**src/rtl/boot_controller.sv**
```systemverilog
// Sequences CPU reset around a host program load and arbitrates the single program
// memory port between the host loader and CPU instruction fetch.
module boot_controller #(
    parameter int ADDR_W = 12,
    parameter int DEPTH  = 4096
) (
    input  logic              clock,
    input  logic              reset,
    input  logic              host_start,
    input  logic              host_valid,
    input  logic [7:0]        host_data,
    input  logic              host_last,
    output logic              host_ready,
    input  logic [ADDR_W-1:0] cpu_address,
    output logic              cpu_reset,
    output logic [7:0]        d_bus,
    output logic [ADDR_W-1:0] mem_addr,
    output logic [7:0]        mem_wdata,
    output logic              mem_we,
    input  logic [7:0]        mem_rdata,
    output logic [ADDR_W:0]   loaded_count,
    output logic [7:0]        checksum,
    output logic              error
);

    typedef enum logic [2:0] {
        IDLE,
        LOAD,
        RELEASE,
        RUN,
        ERROR
    } state_t;

    localparam logic [ADDR_W-1:0] LAST_ADDR = ADDR_W'(DEPTH - 1);

    state_t            state;
    state_t            next_state;
    logic [ADDR_W-1:0] pointer;
    logic              accept;

    // A restart request always beats a byte offered in the same cycle.
    assign accept = (state == LOAD) && host_valid && !host_start;

    always_ff @(posedge clock or posedge reset) begin
        if (reset) begin
            state <= IDLE;
        end else begin
            state <= next_state;
        end
    end

    always_comb begin
        next_state = state;
        if (host_start) begin
            next_state = LOAD;
        end else begin
            case (state)
                LOAD: begin
                    if (accept) begin
                        if (host_last) begin
                            next_state = RELEASE;
                        end else if (pointer == LAST_ADDR) begin
                            next_state = ERROR;
                        end
                    end
                end
                RELEASE: next_state = RUN;
                default: next_state = state;
            endcase
        end
    end

    always_ff @(posedge clock or posedge reset) begin
        if (reset) begin
            pointer      <= '0;
            loaded_count <= '0;
            checksum     <= '0;
            error        <= 1'b0;
        end else if (host_start) begin
            pointer      <= '0;
            loaded_count <= '0;
            checksum     <= '0;
            error        <= 1'b0;
        end else if (accept) begin
            pointer      <= pointer + 1'b1;
            loaded_count <= loaded_count + 1'b1;
            checksum     <= checksum + host_data;
            if (!host_last && pointer == LAST_ADDR) begin
                error <= 1'b1;
            end
        end
    end

    // Memory port belongs to the loader only while loading; otherwise the CPU fetches.
    always_comb begin
        host_ready = 1'b0;
        cpu_reset  = 1'b1;
        d_bus      = 8'h00;
        mem_addr   = cpu_address;
        mem_wdata  = host_data;
        mem_we     = 1'b0;
        case (state)
            LOAD: begin
                host_ready = 1'b1;
                mem_addr   = pointer;
                mem_we     = accept;
            end
            RUN: begin
                cpu_reset = 1'b0;
                d_bus     = mem_rdata;
            end
            default: begin
                host_ready = 1'b0;
            end
        endcase
    end

endmodule

```
**config.mk**
```make
export PLATFORM = asap7
export DESIGN_NAME = boot_controller
export DESIGN_NICKNAME = d
export VERILOG_FILES = /design/src/rtl/boot_controller.sv
export SDC_FILE = /design/constraint.sdc
export NUM_CORES = 1
export LEC_CHECK = 0
export CAP_MARGIN = 5
export CORE_ASPECT_RATIO = 1.25
export CORE_MARGIN = 1.5
export CORE_UTILIZATION = 30
export CORNER = BC
export DETAILED_ROUTE_END_ITERATION = 8
export DONT_BUFFER_PORTS = 1
export HOLD_SLACK_MARGIN = 3.0
export PLACE_DENSITY = 0.44
export SLEW_MARGIN = 10
export SYNTH_ARGS = -nofsm -noshare
export SYNTH_HDL_FRONTEND = slang
export SYNTH_SLANG_ARGS = --single-unit
```
**constraint.sdc**
```tcl
# times in ps, capacitances in fF
create_clock -name clock -period 420 [get_ports clock]
set_input_delay 84 -clock clock [delete_from_list [all_inputs] [get_ports clock]]
set_output_delay 84 -clock clock [all_outputs]
set_load 5 [all_outputs]
```
**Word-level counts from Yosys, hierarchy flattened**

Index checks and enable logic that the tools add are counted.

- Bits in registers: 37
- Output and inout port bits: 53
- Logic and storage cells: 43
- Input bits: 33

- Equality and inequality tests: 6
- Multiplexer cells: 19
- $add $sub $neg: 3
- Reductions and logical operators: 10

Operator list:

| operator | number |
|---|---|
| $mux 12 | 3 |
| $mux 13 | 2 |
| $mux 8 | 3 |
| $add 13x1->13 const B | 1 |
| $add 12x1->12 const B | 1 |
| $eq 12x12->1 const B | 1 |
| $mux 3 | 4 |
| $add 8x8->8 | 1 |
| $eq 3x2->1 const B | 2 |
| $mux 1 | 6 |
| $pmux 3 s2 | 1 |
| $ne 4x3->1 const B | 1 |
| $reduce_bool 2->1 | 2 |
| $eq 3x1->1 const B | 1 |
| $logic_and 1x1->1 | 3 |
| $ne 3x3->1 const B | 1 |
| $reduce_and 3->1 | 1 |
| $reduce_bool 3->1 | 1 |
| $logic_not 1->1 | 2 |
| $reduce_and 2->1 | 1 |

**Longest topological paths before layout**

Gate-level depths: netlist of run 1.

- Depth in word-level cells: 6
- Depth in mapped cells: 9
- Gate-level depth less buffers: 9

**Least setup slack after synthesis of run 1**

Ideal clock, no wire load.

- Path type: in2out
- From: input port host_valid
- To: output port mem_we
- Stages on the path: 5
- Slack: 166.9 ps
- Arrival: 169.1 ps
- Path buffers: 1
- Required time: 336.0 ps
- Path through: NAND2x1 OR3x1 OR2x2 BUFx2 INVx2

- Longest elaborated chain between the ends: 3

RTL lines:

| what | line | text |
|---|---|---|
| start, declared | 10 | `input logic host_valid,` |
| $logic_and 1x1->1 (2 in a row) | 42 | `assign accept = (state == LOAD) && host_valid && !host_start;` |
| $mux 1 | 102 | `case (state)` |
| end, declared | 19 | `output logic mem_we,` |

No other way between the ends.

**Worst setup path after layout of run 1**

- From: register state[1]
- To: output port mem_addr[6]

- Longest elaborated chain between the ends: 2

RTL lines:

| what | line | text |
|---|---|---|
| start, declared | 36 | `state_t state;` |
| start signal, assigned | 48 | `state <= next_state;` |
| $eq 3x1->1 | 102 |  |
| $mux 12 | 102 |  |
| end, declared | 17 | `output logic [ADDR_W-1:0] mem_addr,` |

No other way between the ends.

==> impl_metrics.tcl, run 1 <==
set metrics [dict create \
    die_y_um 15.3 \
    io_buffers 0 \
    crit_family "buffers and inverters" \
    power_frac_seq_pct 34.9 \
    die-area_um2 198 \
    rsz0062_at_grt "false" \
    final_cell_mix "INVx1 (39), DFFASRHQNx1 (37), TIEHIx1 (37)" \
    netlist_instances 284 \
    clock-root-buffer "BUFx4" \
    start_util_pct 30.6 \
    insertion_delay_ps 41 \
    setup_viol_count_final 0 \
    postSynthAreaPerCell_um2 0.129 \
    finalMaxSlewViolations 0 \
    core_area_um2 119 \
    vias 2497 \
    slew-limit-headroom_pct 24.9 \
    fin_crit_ps 328 \
    io_pins 86 \
    clock-sinks 37 \
    first_pass_iters 2 \
    cts_tree "done" \
    postCtsResizedCells 0 \
    worstSetupPathType "flop to output port" \
    detail_route.vias_per_cell 6.26 \
    p_int_uw 155 \
    grt_pass1_wl_um 1230 \
    htreeDepth 2 \
    drive_above_1_share_pct 21.7 \
    seq_area_frac_synth_pct 38.4 \
    grtUsageTotal_pct 4.93 \
    finish.utilization_pct 33.6 \
    slowest_stage "DFFASRHQNx1" \
    cpMostUsedCell "INVx1" \
    drt_iter0_markers 52 \
    reg2reg_depth 6 \
    outcome "finished, final reports clean" \
    synth_area_um2 36.6 \
    final_nets 343 \
    synth_cell_types 37 \
    place_ws_ps 136 \
    powerDensity_mw_per_mm2 6630 \
    gp_congestion 0.488 \
    tightest_slew_ps 240 \
    cp.required_ps 336 \
    worstPathCellList "INVx1, OR3x1, BUFx3, INVx1, AND2x2, AO21x1" \
    gr-total-overflow 0 \
    path_clk_slew_ps 16 \
    worstSetupEndpointType "output port" \
    hpwl_um 600 \
    p_leak_uw 0.0189 \
    ir_drop_mv 1.48 \
    fmax_mhz 3050 \
    clkPwrFrac_pct 32.1 \
    ant_nets 0 \
    hold_path.class "input pin to flop" \
    grt_pass1_vias 2318 \
    areaGrowthSynthToFinish_pct 9.81 \
    p_comb_share_pct 33.0 \
    hold_path_depth 1 \
    fin_ws_ps 92.0 \
    routed_wirelength_um 793 \
    die_w_um 12.9 \
    max_cap_violations 0 \
    num-fill-cells 582 \
    cts_setup_buffers 0 \
    max_stage_delay_ps 48 \
    crit_arrival_ps 244 \
    ys_warn_count 1 \
    setup_tns_ps 0 \
    switching_power_uw 111 \
    wl_per_cell_um 1.99 \
    worst-path-stages 6 \
    numCtsBuffers 5 \
    fin_crit_sh_pct 78.1 \
    grt_max_degree 38 \
    layout_commonest_cell "INVx1" \
    path_buf_inv 3 \
    fin_hold_ws_ps 34.2 \
    hold_buffers 0 \
    clock_path_buffers 2 \
    rows 45 \
    antenna_cells 0 \
    switching_share_pct 41.8 \
    cp_max_fo 24 \
    synth_ff_type "DFFASRHQNx1" \
    skew_ps 2.19 \
    startpoint_type "flop" \
    async_flop_share_pct 100 \
    drc 0 \
    synth.ff_latch_count 37 \
    final_hold_viol_count 0 \
]
==> per-stage QoR <==
stage                     cells  total power (uW)  area [um2]
final                       399               266        40.2
after global routing        399               278        40.2
after CTS                   399               270        40.2
after detailed placement    392               184        39.4
after global placement      392               184        39.4
after floorplan             320               184        38.1
==> layout make-up <==
cell class / count / area [um2] / share of cell area (%)
multi-input cells: 185 / 19.1 / 47.6
repair buffers: 2 / 0.175 / 0.436
inverters: 41 / 1.82 / 4.54
tie cells: 37 / 1.62 / 4.03
well taps: 90 / 2.62 / 6.54
clock buffers: 7 / 0.758 / 1.89
flip-flops and latches: 37 / 14.0 / 34.9
==> flip-flops by register name (all words and copies together), names as in the netlist <==
signal        cells
checksum          8
error             1
loaded_count     13
pointer          12
state             3
==> logic make-up after synthesis <==
logic type	after synthesis	synth area share, %
other cells	1	0.120
buf+inv	61	9.21
xor+xnor	16	7.10
fa+ha+maj	6	2.35
flops	37	38.4
compound gates	45	13.6
simple gates	118	29.3
==> metal layers <==
metal	wire (um)	vias to the layer above	share of wire [%]	global-route usage [%]
M4	78	55	9.8	2.56
M6	0	0	0	0
M3	366	129	46	9.75
M7	0	-	0	0
M2	305	1371	38	10.1
M1	-	942	-	-
M5	42	0	5.3	1.65
==> synth_stat cells, types with 2 or more instances <==
cell type | instances | area (um2)
INVx1 | 39 | 1.71
DFFASRHQNx1 | 37 | 14.0
AND2x2 | 25 | 2.19
AND3x1 | 21 | 1.84
OR3x1 | 19 | 1.66
AO21x1 | 18 | 1.57
BUFx2 | 18 | 1.31
NAND2x1 | 16 | 1.40
NOR2x1 | 16 | 1.40
OAI21x1 | 11 | 1.28
XNOR2x2 | 9 | 1.44
OR4x1 | 8 | 0.816
MAJx2 | 5 | 0.656
XOR2x2 | 5 | 0.802
OA211x2 | 3 | 0.350
OA21x2 | 3 | 0.306
OR2x2 | 3 | 0.262
OR5x1 | 3 | 0.350
AND4x1 | 2 | 0.204
AND5x1 | 2 | 0.233
AO32x1 | 2 | 0.233
AOI21x1 | 2 | 0.233
INVx2 | 2 | 0.117
XNOR2x1 | 2 | 0.350
==> final timing paths <==
kind,start,endpoint,slack (ps)
max reg2reg,state[0]$_DFFE_PP0P_,loaded_count[7]$_DFFE_PP0P_,178
max in group asynchronous,reset,loaded_count[9]$_DFFE_PP0P_,292
max,state[1]$_DFFE_PP0P_,mem_addr[6],92
min reg2reg,error$_DFFE_PP0P_,error$_DFFE_PP0P_,40
min in group asynchronous,reset,checksum[5]$_DFFE_PP0P_,88
min,host_start,error$_DFFE_PP0P_,34
==> power by group through the flow <==
stage / Clock [uW] / Sequential (uW) / Combinational (uW)
after floorplan: 0 / 92.0 / 92.2
after global placement: 0 / 95.3 / 88.8
after detailed placement: 0 / 95.3 / 89.0
after CTS: 88.1 / 93.1 / 89.1
after global routing: 92.1 / 93.5 / 92.4
final: 85.5 / 93.0 / 87.8
(Power assumes the default switching activity.)
==> run 2: changes to the inputs <==
==> constraint.sdc (replaced) <==
# times in ps, capacitances in fF
create_clock -name clock -period 330 [get_ports clock]
set_input_delay 66 -clock clock [delete_from_list [all_inputs] [get_ports clock]]
set_output_delay 66 -clock clock [all_outputs]
set_load 5 [all_outputs]
==> run 2 against run 1 <==
Effect of this change:
- first-iteration DRC count is 1.9% higher
- via count is 2.3% higher
- flip-flop and latch count did not move
- final cell count rose by 0.75%
- combinational power up 31%
- hold slack lost 18 ps
- core utilization rose by 0.27 points
==> impl_metrics.tcl, run 2 (synthesis results as in run 1) <==
set metrics [dict create \
    grt_pass1_wl_um 1210 \
    fin_crit_sh_pct 87.3 \
    htreeDepth 2 \
    seqCellArea_um2 14.0 \
    drt_iter0_markers 53 \
    finalMaxSlewViolations 0 \
    drive_above_1_share_pct 22.4 \
    clock_path_buffers 2 \
    vias 2554 \
    cts_tree "done" \
    largest_reg_flops 13 \
    die_w_um 12.9 \
    grt_pass1_vias 2295 \
    tightest_slew_ps 141 \
    gp_congestion 0.505 \
    p_leak_uw 0.0192 \
    top_regs "loaded_count x13, pointer x12, checksum x8" \
    clkPwrFrac_pct 31.6 \
    ant_nets 0 \
    hold_path.class "input pin to flop" \
    p_comb_share_pct 33.7 \
    cts_setup_buffers 0 \
    worstPathCellList "INVx1, OR3x1, INVx1, AND2x2, AO21x1" \
    p_int_uw 200 \
    worstSetupEndpointType "output port" \
    antenna_cells 0 \
    final_cell_mix "INVx1 (39), DFFASRHQNx1 (37), TIEHIx1 (37)" \
    final_hold_viol_count 0 \
    slew-limit-headroom_pct 55.9 \
    power_frac_seq_pct 34.6 \
    io_pins 86 \
    total_power_uw 342 \
    die_y_um 15.3 \
    hold_buffers 0 \
    insertion_delay_ps 41 \
    switching_power_uw 142 \
    clock-root-buffer "BUFx4" \
    path_clk_slew_ps 16 \
    worstSetupPathType "flop to output port" \
    first_pass_iters 2 \
    slowest_stage "DFFASRHQNx1" \
    cp_max_fo 11 \
    fin_crit_ps 288 \
    skew_ps 2.09 \
    io_buffers 0 \
    routed_wirelength_um 793 \
    num-fill-cells 613 \
    drc 0 \
    clock-sinks 37 \
    postCtsResizedCells 0 \
    hpwl_um 617 \
    wl_per_cell_um 1.97 \
    powerDensity_mw_per_mm2 8450 \
    crit_arrival_ps 222 \
    setup_viol_count_final 0 \
    cp.required_ps 264 \
    numCtsBuffers 5 \
    multi_input_area_um2 19.1 \
    top_register "loaded_count" \
    setup_tns_ps 0 \
    outcome "finished, final reports clean" \
    start_util_pct 30.6 \
    grt_max_degree 26 \
    layout_commonest_cell "INVx1" \
    startpoint_type "flop" \
    detail_route.vias_per_cell 6.35 \
    max_cap_violations 0 \
    die-area_um2 198 \
    ir_drop_mv 2.43 \
    rows 45 \
    max_stage_delay_ps 49 \
    fmax_mhz 3470 \
    switching_share_pct 41.5 \
    cpMostUsedCell "INVx1" \
    rsz0062_at_grt "false" \
    areaGrowthSynthToFinish_pct 10.7 \
    final_nets 346 \
    grtUsageTotal_pct 4.82 \
    gr-total-overflow 0 \
    core_area_um2 119 \
]
==> run 2: stage by stage <==
stage / utilization (%) / cells / hold WS [ps] / setup WS, ps / instance area (um2)
after floorplan: - / 320 / 37.8 / 97.3 / 38.1
after global placement: 33.3 / 395 / 39.6 / 87.3 / 39.7
after detailed placement: 33.3 / 395 / 40.0 / 86.0 / 39.7
after CTS: 33.9 / 402 / 15.3 / 40.8 / 40.5
after global routing: 33.9 / 402 / 14.1 / 27.6 / 40.5
final: 33.9 / 402 / 16.3 / 41.8 / 40.5
==> run 2: layout make-up <==
type,instances,area share (%)
sequential,37,34.7
timing repair buffer,5,1.22
clock buffer,7,1.87
inverter,41,4.50
multi-input combinational,185,47.3
tie,37,4.00
tap,90,6.48
==> run 2: final timing paths <==
check / startpoint / endpoint / slack, ps / cells past startpoint
setup / recovery: state[1]$_DFFE_PP0P_ / mem_addr[6] / 42 / 5
hold / removal: host_start / error$_DFFE_PP0P_ / 16 / 1
setup reg to reg: checksum[0]$_DFFE_PP0P_ / checksum[4]$_DFFE_PP0P_ / 88 / 9
hold reg to reg: error$_DFFE_PP0P_ / error$_DFFE_PP0P_ / 40 / 1
max in group asynchronous: reset / loaded_count[3]$_DFFE_PP0P_ / 214 / 2
min in group asynchronous: reset / checksum[2]$_DFFE_PP0P_ / 45 / 1
==> run 2: critical path, delay by kind of cell, from the launching register on <==
family,cells,cell delay [ps]
and+or+nand+nor,2,67
AOI/OAI and AO/OA,1,23
buffers and inverters,2,38
DFF,1,49
==> run 2: metal layers <==
| metal | GRT usage [%] | wire [um] | share of wire [%] | up-vias |
|---|---|---|---|---|
| M1 | - | - | - | 947 |
| M5 | 1.58 | 43 | 5.4 | 0 |
| M3 | 9.36 | 353 | 45 | 153 |
| M6 | 0 | 0 | 0 | 0 |
| M4 | 2.46 | 82 | 10 | 55 |
| M2 | 10.1 | 314 | 40 | 1399 |
| M7 | 0 | 0 | 0 | - |
==> run 2: power groups by stage <==
| stage | sequential [uW] | combinational, uW | clock [uW] |
|---|---|---|---|
| 2_1_floorplan | 117 | 117 | 0 |
| 3_3_place_gp | 121 | 116 | 0 |
| 3_5_place_dp | 121 | 117 | 0 |
| 4_1_cts | 118 | 117 | 112 |
| 5_1_grt | 119 | 121 | 117 |
| 6_report | 118 | 115 | 108 |
==> run 3: changes to the inputs <==
--- a/config.mk
+++ b/config.mk
@@ -8,12 +8,12 @@
 export CAP_MARGIN = 5
 export CORE_ASPECT_RATIO = 1.25
 export CORE_MARGIN = 1.5
-export CORE_UTILIZATION = 30
+export CORE_UTILIZATION = 35
 export CORNER = BC
 export DETAILED_ROUTE_END_ITERATION = 8
 export DONT_BUFFER_PORTS = 1
 export HOLD_SLACK_MARGIN = 3.0
-export PLACE_DENSITY = 0.44
+export PLACE_DENSITY = 0.49
 export SLEW_MARGIN = 10
 export SYNTH_ARGS = -nofsm -noshare
 export SYNTH_HDL_FRONTEND = slang
==> run 3 against run 2 <==
Effect of this change:
- combinational power hardly changed
- flip-flop and latch count stayed put
- global-route usage is 0.34 points higher
- sequential power hardly changed
- largest power group unchanged
- non-clock buffer count stayed put
- final cell count is 1.7% lower
- hold slack better by 0.43 ps
- setup slack worse by 8.0 ps
- critical path depth stayed put
- die area is 11% lower
- routed wire length is 4.4% lower
- maximum frequency is 2.7% lower
==> impl_metrics.tcl, run 3 (synthesis results as in run 1) <==
set metrics [dict create \
    outcome "finished, final reports clean" \
    worst_r2r_endpoint "state[1]$_DFFE_PP0P_" \
    design_area_um2 40.3 \
    clkPwrFrac_pct 32.9 \
    insertion_delay_ps 42 \
    fin_crit_ps 296 \
    placed_cell_area_um2 39.4 \
    final_cell_mix "INVx1 (39), DFFASRHQNx1 (37), TIEHIx1 (37)" \
    rsz0062_at_grt "false" \
    hold_buffers 0 \
    die_y_um 14.4 \
    grt_pass1_vias 2321 \
    worstSetupPathType "flop to output port" \
    final_nets 346 \
    min_from "host_start" \
    drc 0 \
    crit_path_start "state[1]$_DFFE_PP0P_" \
    num-fill-cells 543 \
    crit_arrival_ps 230 \
    slew-limit-headroom_pct 72.6 \
    fin_crit_sh_pct 89.8 \
    io_pins 86 \
    layoutNonFillerInstCount 395 \
    regToRegSetupSlack_ps 85 \
    htreeDepth 2 \
    ant_nets 0 \
    switching_power_uw 145 \
    clock_path_buffers 2 \
    path_clk_slew_ps 16 \
    power_frac_seq_pct 34.2 \
    finalMaxSlewViolations 0 \
    hpwl_um 579 \
    cp.required_ps 264 \
    vias 2461 \
    p_comb_share_pct 32.9 \
    top_register "loaded_count" \
    first_pass_iters 3 \
    skew_ps 2.51 \
    gr-total-overflow 0 \
    cp_max_fo 15 \
    die-area_um2 175 \
    drive_above_1_share_pct 22.7 \
    cts_tree "done" \
    largest_reg_flops 13 \
    final_hold_viol_count 0 \
    grt_max_degree 38 \
    layout_commonest_cell "INVx1" \
    finish.utilization_pct 39.8 \
    grt_pass1_wl_um 1190 \
    startpoint_type "flop" \
    cts_setup_buffers 0 \
    clock-sinks 37 \
    areaGrowthSynthToFinish_pct 10.1 \
    setup_tns_ps 0 \
    top_regs "loaded_count x13, pointer x12, checksum x8" \
    postCtsResizedCells 0 \
    gp_congestion 0.505 \
    hold_path_depth 1 \
    rows 41 \
    switching_share_pct 42.0 \
    p_int_uw 200 \
    antenna_cells 0 \
    fmax_mhz 3380 \
    total_power_uw 345 \
    worstSetupEndpointType "output port" \
    setup_viol_count_final 0 \
    powerDensity_mw_per_mm2 8580 \
    post-place-cells 387 \
    tightest_slew_ps 87.6 \
    clock-root-buffer "BUFx4" \
    hold_end "error$_DFFE_PP0P_" \
    p_leak_uw 0.0191 \
    reg2reg_depth 7 \
    drt_iter0_markers 74 \
    start_util_pct 36.2 \
    core_area_um2 101 \
    die_w_um 12.1 \
    max_cap_violations 0 \
    detail_route.vias_per_cell 6.23 \
    numCtsBuffers 5 \
    regToRegStartpoint "state[1]$_DFFE_PP0P_" \
    hold_path.class "input pin to flop" \
    wl_per_cell_um 1.92 \
    routed_wirelength_um 758 \
    io_buffers 0 \
    grtUsageTotal_pct 5.16 \
    ir_drop_mv 2.15 \
]
==> run 3: changes by cell type in the layout (fill, tap and decap cells not counted), sizes merged <==
cell / change
INV: +1
==> run 3: stage by stage <==
stage	setup WS (ps)	hold slack, ps
2_1_floorplan	97.3	37.8
3_3_place_gp	80.7	38.9
3_5_place_dp	79.3	39.6
4_1_cts	32.5	15.8
5_1_grt	23.1	15.1
6_report	33.8	16.8
==> run 3: power groups by stage <==
stage | combinational, uW | sequential, uW | clock, uW
finish | 114 | 118 | 114
global route | 119 | 119 | 121
CTS | 115 | 118 | 116
detailed placement | 115 | 121 | 0
global placement | 114 | 121 | 0
floorplan | 117 | 117 | 0
==> run 3: worst max-delay path by stage <==
stage / cells past startpoint / to / slack, ps
floorplan: 7 / loaded_count[7]$_DFFE_PP0P_ / 97
global placement: 5 / mem_addr[0] / 81
detailed placement: 5 / mem_addr[11] / 79
CTS: 5 / mem_addr[11] / 32
global route: 5 / mem_addr[11] / 23
finish: 5 / mem_addr[0] / 34
==> run 3: cell type report <==
class | instances | area, um2 | share of cell area (%)
repair buffers | 5 | 0.437 | 1.09
inverters | 41 | 1.82 | 4.53
tie cells | 37 | 1.62 | 4.02
clock inverters | 1 | 0.0729 | 0.181
flip-flops and latches | 37 | 14.0 | 34.8
multi-input cells | 185 | 19.1 | 47.5
clock buffers | 7 | 0.758 | 1.88
well taps | 82 | 2.39 | 5.94
==> run 3: worst max-delay path: stages, from the launching register on <==
cell and delay [ps]:
DFFASRHQNx1 48, INVx1 17, OR3x1 51, BUFx3 35, NOR2x1 10, AO21x1 25
==> run 3: per-layer routing <==
layer / wire length (um) / up-vias / share of wire, % / track usage (%)
M1: - / 949 / - / -
M2: 296 / 1339 / 39 / 11.2
M3: 337 / 129 / 44 / 9.70
M4: 94 / 44 / 12 / 2.97
M5: 30 / 0 / 4.0 / 1.52
M6: 0 / 0 / 0 / 0
M7: 0 / - / 0 / 0
